==> src/rtl/ram_arbiter_cg.sv <==
// ram_arbiter_cg: two-port round-robin arbiter and sequencer for a single-port block RAM
//   CLK, RST                  clock, synchronous active-high reset
//   req/we/addr/din_{a,b}     per-port request, sampled only at the grant edge
//   gnt_{a,b}                 combinational grant, IDLE only
//   done_{a,b}, rdata_{a,b}   registered completion pulse and held read data
//   ram_en/we/addr/din/rst    RAM control and write data, ram_dout RAM read data
//   busy                      high in every state except IDLE
module ram_arbiter_cg #(
    parameter int ADDR_W = 8,
    parameter int DATA_W = 8,
    parameter int RD_LAT = 1
) (
    input  logic              CLK,
    input  logic              RST,
    input  logic              req_a,
    input  logic              we_a,
    input  logic [ADDR_W-1:0] addr_a,
    input  logic [DATA_W-1:0] din_a,
    output logic              gnt_a,
    output logic              done_a,
    output logic [DATA_W-1:0] rdata_a,
    input  logic              req_b,
    input  logic              we_b,
    input  logic [ADDR_W-1:0] addr_b,
    input  logic [DATA_W-1:0] din_b,
    output logic              gnt_b,
    output logic              done_b,
    output logic [DATA_W-1:0] rdata_b,
    output logic              ram_en,
    output logic              ram_we,
    output logic [ADDR_W-1:0] ram_addr,
    output logic [DATA_W-1:0] ram_din,
    input  logic [DATA_W-1:0] ram_dout,
    output logic              ram_rst,
    output logic              busy
);
    typedef enum logic [1:0] {IDLE, ISSUE, WAIT} state_t;
    state_t     state, state_nx;
    logic       last_b, owner_b, we_q, sel_b, take, fire;
    logic [1:0] cnt;
    // B wins when it is the sole requester, or on a tie when A was granted last
    assign sel_b   = req_b && (!req_a || !last_b);
    assign take    = (state == IDLE) && !RST && (req_a || req_b);
    assign gnt_a   = take && !sel_b;
    assign gnt_b   = take && sel_b;
    assign ram_en  = state == ISSUE;
    assign ram_we  = ram_en && we_q;
    assign ram_rst = RST;
    assign busy    = state != IDLE;
    // completion: writes finish at the issue edge, reads once the latency counter drains
    assign fire    = (state == ISSUE && we_q) || (state == WAIT && cnt == 2'd0);
    always_comb begin
        state_nx = state;
        case (state)
            IDLE:    state_nx = take ? ISSUE : IDLE;
            ISSUE:   state_nx = we_q ? IDLE : WAIT;
            WAIT:    state_nx = (cnt == 2'd0) ? IDLE : WAIT;
            default: state_nx = IDLE;
        endcase
    end
    always_ff @(posedge CLK) begin
        if (RST) begin
            state    <= IDLE;
            last_b   <= 1'b1;
            owner_b  <= 1'b0;
            we_q     <= 1'b0;
            cnt      <= 2'd0;
            ram_addr <= '0;
            ram_din  <= '0;
            done_a   <= 1'b0;
            done_b   <= 1'b0;
            rdata_a  <= '0;
            rdata_b  <= '0;
        end else begin
            state  <= state_nx;
            done_a <= fire && !owner_b;
            done_b <= fire && owner_b;
            if (take) begin
                owner_b  <= sel_b;
                last_b   <= sel_b;
                we_q     <= sel_b ? we_b : we_a;
                ram_addr <= sel_b ? addr_b : addr_a;
                ram_din  <= sel_b ? din_b : din_a;
            end
            if (state == ISSUE && !we_q)
                cnt <= 2'(RD_LAT - 1);
            if (state == WAIT && cnt != 2'd0)
                cnt <= cnt - 2'd1;
            if (state == WAIT && cnt == 2'd0 && owner_b)
                rdata_b <= ram_dout;
            if (state == WAIT && cnt == 2'd0 && !owner_b)
                rdata_a <= ram_dout;
        end
    end
endmodule
==> config.mk <==
export PLATFORM = asap7
export DESIGN_NAME = ram_arbiter_cg
export DESIGN_NICKNAME = d
export VERILOG_FILES = /design/src/rtl/ram_arbiter_cg.sv
export SDC_FILE = /design/constraint.sdc
export NUM_CORES = 1
export LEC_CHECK = 0
export BUFFER_PORTS_ARGS = -buffer_cell BUFx2_ASAP7_75t_R
export CAP_MARGIN = 5
export CORE_MARGIN = 1.5
export CORE_UTILIZATION = 30
export CORNER = BC
export DETAILED_ROUTE_END_ITERATION = 10
export GPL_ROUTABILITY_DRIVEN = 0
export PLACE_DENSITY = 0.67
export REMOVE_ABC_BUFFERS = 1
export SYNTH_ARGS = -nofsm -noshare
export SYNTH_HDL_FRONTEND = slang
export SYNTH_SLANG_ARGS = --single-unit
==> constraint.sdc <==
# times in ps, capacitances in fF
create_clock -name CLK -period 200 [get_ports CLK]
set_input_delay 40 -clock CLK [delete_from_list [all_inputs] [get_ports CLK]]
set_output_delay 40 -clock CLK [all_outputs]
set_load 2 [all_outputs]
**Word level (Yosys, flattened, before mapping)**

Index checks and enable logic that the tools add are counted.

- Output and inout port bits: 40
- Bits in registers: 41

- Reductions and logical operators: 27
- Multiplexer cells: 9
- Eq/ne operators: 2
- Add/sub/neg operators: 1

Operators by type and width:

| operator | number |
|---|---|
| $mux 8 | 2 |
| $logic_and 1x1->1 | 13 |
| $mux 2 | 4 |
| $logic_not 1->1 | 6 |
| $pmux 2 s3 | 1 |
| $reduce_bool 2->1 | 3 |
| $logic_not 2->1 | 2 |
| $logic_or 1x1->1 | 3 |
| $eq 2x1->1 const B | 1 |
| $eq 2x2->1 const B | 1 |
| $mux 1 | 2 |
| $sub 2x1->2 const B | 1 |

**Longest topological paths before layout**

Gate-level depths: netlist (run 1).

- Depth in word-level cells: 5
- Depth in mapped cells: 6
- Mapped depth without buffers: 4

**Worst setup path after synthesis (run 1)**

OpenSTA, ideal clock, no wires.

- Kind: reg2out
- Start point: reg state[1]
- End point: out gnt_b
- Stages on the path, launching flop included: 6
- Arrival: 138.1 ps
- Slack: 21.9 ps
- Path buffers: 2
- Cell sequence: DFFHQNx1 AND2x4 AND2x4 OA211x2 BUFx6f BUFx12f

- Word-level cells in the longest chain between the ends: 4

RTL lines:

| item | line | text |
|---|---|---|
| start, declared | 38 | `state_t state, state_nx;` |
| start signal, assigned | 75 | `state <= state_nx;` |
| $logic_not 2->1 | 43 | `assign take = (state == IDLE) && !RST && (req_a \|\| req_b);` |
| $logic_and 1x1->1 (2 in a row) | 43 |  |
| $logic_and 1x1->1 | 45 | `assign gnt_b = take && sel_b;` |
| end, declared | 26 | `output logic gnt_b,` |

Every way passes these cells.

**Worst setup path after layout (run 1)**

- Start point: reg state[0]
- End point: out gnt_b

Same word-level chain as after synthesis.

==> results of run 1 <==
==> worst paths after layout <==
path                                   end  slack (ps)  cells after the start
setup / recovery                     gnt_b          -4                      4
setup reg to reg   rdata_a[1]$_SDFFE_PP0P_          28                      6
hold reg to reg        last_b$_SDFFE_PP1P_          41                      1
hold / removal    ram_addr[1]$_SDFFE_PP0P_          14                      2
==> cells in the mapped netlist (all sizes together) <==
library cell	number
INV	46
DFFHQN	41
AO222	17
NAND2	17
OA211	16
BUF	12
AND2	7
AND3	5
OA21	3
OR4	3
AO21	2
AOI21	2
OR3	2
AOI211	1
NOR2	1
OR2	1
==> flip-flops by register name (all words and copies together), names as in the netlist <==
signal and flops:
cnt 2, state 2, ram_addr 8, done_a 1
we_q 1, owner_b 1, ram_din 8, done_b 1
rdata_a 8, rdata_b 8, last_b 1
==> power by group through the flow <==
| stage | Clock [mW] | Combinational [mW] | Sequential [mW] |
|---|---|---|---|
| finish | 0.223 | 0.142 | 0.350 |
| global route | 0.237 | 0.149 | 0.352 |
| CTS | 0.227 | 0.140 | 0.351 |
| detailed placement | 0 | 0.135 | 0.363 |
| global placement | 0 | 0.135 | 0.363 |
| floorplan | 0 | 0.0774 | 0.363 |
==> what timing repair did <==
item / CTS / global route
hold buffers: 0 / 0
setup endpoints to repair: 3 / 4
cloned: 0 / 0
pin swaps: 2 / 1
setup buffers: 4 / 2
gates resized for setup: 3 / 5
==> cell families (layout without fill, tap and decap cells) <==
logic type / after synthesis / after routing / share of synthesized area [%]
and+or+nand+nor: 36 / 36 / 13.7
buffers and inverters: 58 / 152 / 13.4
DFF: 41 / 41 / 49.3
AOI/OAI and AO/OA: 41 / 41 / 23.6
==> through the flow <==
step | instance area [um2] | power, mW | std cells | util [%] | hold slack, ps
floorplan | 23.0 | 0.440 | 164 | - | 38.8
global placement | 31.7 | 0.498 | 320 | 40.9 | 40.5
detailed placement | 31.7 | 0.498 | 320 | 40.9 | 40.4
CTS | 33.1 | 0.717 | 332 | 42.7 | 13.7
global route | 33.4 | 0.737 | 334 | 43.1 | 11.2
finish | 33.4 | 0.715 | 334 | 43.1 | 14.1
==> critical path: cells and delay by family, from the launching register on <==
kind / cells / cell delay, ps
flops: 1 / 47
buf+inv: 1 / 15
compound gates: 1 / 30
simple gates: 2 / 30
==> routing by layer <==
layer,share of wire (%),wire length (um),track usage (%),vias up
M1,-,-,-,777
M2,39,221,9.73,932
M3,37,208,7.25,144
M4,20,115,5.27,35
M5,3.5,20,1.39,0
M6,0,0,0,0
M7,0,0,0,-
==> area by class of cell <==
class	instances	area [um2]
Clock buffer	7	0.919
Multi-Input combinational cell	77	9.04
Timing Repair Buffer	98	7.44
Fill cell	406	44.1
Clock inverter	1	0.0729
Tap cell	64	1.87
Inverter	46	2.07
Sequential cell	41	12.0
==> impl_metrics.json, run 1 <==
{
  "die_y_um": 12.0,
  "area_growth_syn_to_layout_pct": 37.6,
  "layout_common_cells": "87 x BUFx2, 43 x INVx1, 40 x DFFHQNx1, 17 x NAND2x1, 17 x AO222x2",
  "drc": 0,
  "syn_area_per_cell_um2": 0.138,
  "required_ps": 160,
  "ys_ff_latch": 41,
  "routed_wl_um": 566,
  "start_util_pct": 31.3,
  "rsz0062_at_grt": "true",
  "vias": 1888,
  "p_sw_share_pct": 25.6,
  "cts_buffers": 5,
  "peakVddDrop_mv": 4.33,
  "pre_cts_slack_ps": 20.4,
  "path_cells": "AND2x4 -> AND2x4 -> OA211x2 -> BUFx6f",
  "slew_violations": 0,
  "crit_path_top_delay_cell": "DFFHQNx2",
  "critPathLaunchType": "flop",
  "hold_violations": 0,
  "finalSetupViolations": 1,
  "leakage_nw": 20.6,
  "critPathArrivalTime_ps": 164,
  "layout_min_cycle_time_ps": 204,
  "skew_ps": 3.76,
  "grt_pass1_vias": 1818,
  "path_clk_slew_ps": 31,
  "hold_path.class": "in -> reg",
  "syn_inst": 176,
  "yosys.area.top_type_share_pct": 49.3,
  "die_area_um2": 144,
  "setup_tns_ps": -3.80,
  "io_pins": 86,
  "cp-startpoint": "state[0]$_SDFF_PP0_",
  "place_hpwl_um": 443,
  "ys_types": 21,
  "antenna_cells": 0,
  "grt-ovfl-total": 0,
  "drt_first_pass_iters": 4,
  "final_common_cell": "BUFx2",
  "power.share.combinational_pct": 19.8,
  "cap_viol_max_count": 0,
  "slew_headroom_pct": 87.4,
  "yosys.area.top_type": "DFFHQNx1",
  "syn_area_um2": 24.2,
  "rows": 32,
  "setup_ws_ps": -3.80,
  "critPathMaxFanout": 4,
  "grtUsageTotal_pct": 4.72,
  "yosys-top-cells-area": "DFFHQNx1 49%, AO222x2 12%, INVx1 8.1%",
  "post-route-period-util_pct": 102,
  "root_buffer": "BUFx2",
  "failed_checks": "setup timing",
  "critPathMaxStageDelay_ps": 47,
  "grt_max_degree": 20,
  "worstMarginPinSlew_ps": 40.2,
  "nets": 315,
  "end_kind": "output pin",
  "critPathKind": "reg -> out",
  "cts_max_path_buffers": 2,
  "routed_via_density": 5.65,
  "drive_gt1_share_pct": 57.0,
  "die_x_um": 12.0,
  "p_per_area_nw_per_um2": 21400,
  "synth_seq_area_share_pct": 49.3,
  "p_seq_share_pct": 49.0,
  "wire_per_inst_um": 1.69,
  "status": "finished with violations",
  "drt_iter0_drc": 32,
  "numClockSinks": 41,
  "final_antenna_net_count": 0,
  "core_um2": 77.4,
  "hp-start": "addr_b[1]",
  "power_frac_clock_pct": 31.1,
  "htreeDepth": 2,
  "p_int_mw": 0.532,
  "cts_tree": "done",
  "max_freq_ghz": 4.91,
  "p_switching_mw": 0.183,
  "cpMostUsedCell": "AND2x4",
  "grt_pass1_wl_um": 896,
  "clkLatencyLatePin_ps": 40,
  "port_buffers": 85,
  "yosysWarnings": 1,
  "r2r-start": "state[1]$_SDFF_PP0_"
}
(Power assumes the default switching activity.)
==> run 2: changes to the inputs <==
Settings changed: CELL_PAD_IN_SITES_DETAIL_PLACEMENT set to 2, CELL_PAD_IN_SITES_GLOBAL_PLACEMENT set to 2, CORE_UTILIZATION 30 to 29, PLACE_DENSITY 0.67 to 0.92.
==> impl_metrics.json, run 2 (synthesized netlist as in run 1, its figures left out) <==
{
  "status": "finished with violations",
  "failed_checks": "setup timing",
  "drc": 0,
  "m4WireLength_um": 145,
  "r2r_slack_ps": 25,
  "p_per_area_nw_per_um2": 21500,
  "cap_viol_max_count": 0,
  "hold_buffers": 0,
  "area_growth_syn_to_layout_pct": 37.8,
  "root_buffer": "BUFx2",
  "critPathArrivalTime_ps": 161,
  "final_antenna_net_count": 0,
  "rows": 33,
  "clkLatencyLatePin_ps": 41,
  "path_buf_inv": 1,
  "leakage_nw": 20.6,
  "grt_pass1_vias": 2102,
  "dp.cells": 322,
  "setup_ws_ps": -0.962,
  "numClockSinks": 41,
  "slew_violations": 0,
  "critPathMaxStageDelay_ps": 48,
  "routed_via_density": 5.82,
  "whs_path_depth": 2,
  "hp-start": "addr_b[5]",
  "wire_per_inst_um": 2.15,
  "path_cells": "AND2x4 -> AND2x4 -> OA211x2 -> BUFx3",
  "rr_endpoint": "rdata_a[7]$_SDFFE_PP0P_",
  "routed_wl_um": 724,
  "antenna_cells": 0,
  "grt_max_degree": 20,
  "critPathKind": "reg -> out",
  "port_buffers": 85,
  "end_kind": "output pin",
  "hold_slack_ps": 13.8,
  "max_freq_ghz": 4.98,
  "skew_ps": 3.47,
  "m4_usage_pct": 6.76,
  "slew_headroom_pct": 85.6,
  "cpMostUsedCell": "AND2x4",
  "m2_length_um": 250,
  "hold_violations": 0,
  "grt-ovfl-total": 0,
  "post-route-period-util_pct": 100,
  "hold_path.class": "in -> reg",
  "critPathMaxFanout": 2,
  "core_um2": 81.3,
  "r2r_cells": 6,
  "route.m3.wl_um": 305,
  "die_x_um": 12.1,
  "drt_iter0_drc": 61,
  "final_common_cell": "BUFx2",
  "crit_path_top_delay_cell": "DFFHQNx2",
  "layout_min_cycle_time_ps": 201,
  "die_area_um2": 147,
  "cts_buffers": 5,
  "grt_use_m2_pct": 10.4,
  "grt_util_m3_pct": 10.5,
  "htreeDepth": 2,
  "die_y_um": 12.1,
  "multi_input_area_um2": 9.04,
  "io_pins": 86,
  "start_util_pct": 29.8,
  "regArea_um2": 12.0,
  "finalSetupViolations": 1,
  "required_ps": 160,
  "fillCellCount": 518,
  "drive_gt1_share_pct": 57.0,
  "grt_pass1_wl_um": 1100,
  "busiest_layer": "M3",
  "worstMarginPinSlew_ps": 46.0,
  "path_clk_slew_ps": 32,
  "peakVddDrop_mv": 5.02,
  "drt_first_pass_iters": 2,
  "cts_tree": "done",
  "grtUsageTotal_pct": 5.85,
  "min_to": "ram_addr[5]$_SDFFE_PP0P_",
  "nets": 315,
  "cts_max_path_buffers": 2,
  "vias": 1955,
  "rsz0062_at_grt": "true",
  "instances_no_fill": 336,
  "layout_common_cells": "87 x BUFx2, 43 x INVx1, 40 x DFFHQNx1, 17 x NAND2x1, 17 x AO222x2",
  "crit_cells": 4,
  "critPathLaunchType": "flop",
  "r2r-start": "state[1]$_SDFF_PP0_",
  "place_hpwl_um": 567,
  "critPathTopFamily": "flip-flops"
}
run 2: power breakdown:
part,switching [mW],internal [mW]
Combinational,0.0686,0.0766
Clock,0.115,0.108
Sequential,0.0107,0.340
Total,0.194,0.525
run 2: worst max-delay path by stage:
stage / end / from
floorplan: rdata_b[0]$_SDFFE_PP0P_ / state[0]$_SDFF_PP0_
global placement: ram_addr[5]$_SDFFE_PP0P_ / state[0]$_SDFF_PP0_
detailed placement: ram_addr[2]$_SDFFE_PP0P_ / state[0]$_SDFF_PP0_
CTS: gnt_b / state[0]$_SDFF_PP0_
global route: gnt_b / state[0]$_SDFF_PP0_
finish: gnt_b / state[0]$_SDFF_PP0_
run 2: area by class of cell:
class | instances | share of cell area [%]
Timing Repair Buffer | 98 | 22.3
Inverter | 46 | 6.20
Clock inverter | 2 | 0.524
Tap cell | 66 | 5.76
Sequential cell | 41 | 35.8
Multi-Input combinational cell | 77 | 27.1
Clock buffer | 6 | 2.40
run 2: routing by layer:
| layer | part of all wire [%] | vias to the layer above |
|---|---|---|
| M1 | - | 777 |
| M2 | 35 | 993 |
| M3 | 42 | 160 |
| M4 | 20 | 25 |
| M5 | 3.0 | 0 |
| M6 | 0 | 0 |
| M7 | 0 | - |
run 2: stage by stage:
stage | total power, mW | setup WS [ps] | instance area, um2 | util (%) | TNS [ps]
final | 0.719 | -0.962 | 33.4 | 41.1 | -0.962
after global routing | 0.738 | -6.34 | 33.4 | 41.1 | -7.93
after CTS | 0.721 | -2.78 | 33.3 | 40.9 | -2.78
after detailed placement | 0.502 | 20.9 | 31.8 | 39.1 | 0
after global placement | 0.498 | 23.8 | 31.8 | 39.1 | 0
after floorplan | 0.440 | 22.1 | 23.0 | - | 0
run 2: what timing repair did:
item,4_1_cts,5_1_grt
endpoints found under the setup margin,3,4
pin swaps,3,3
setup buffers,5,1
resized for setup,3,4
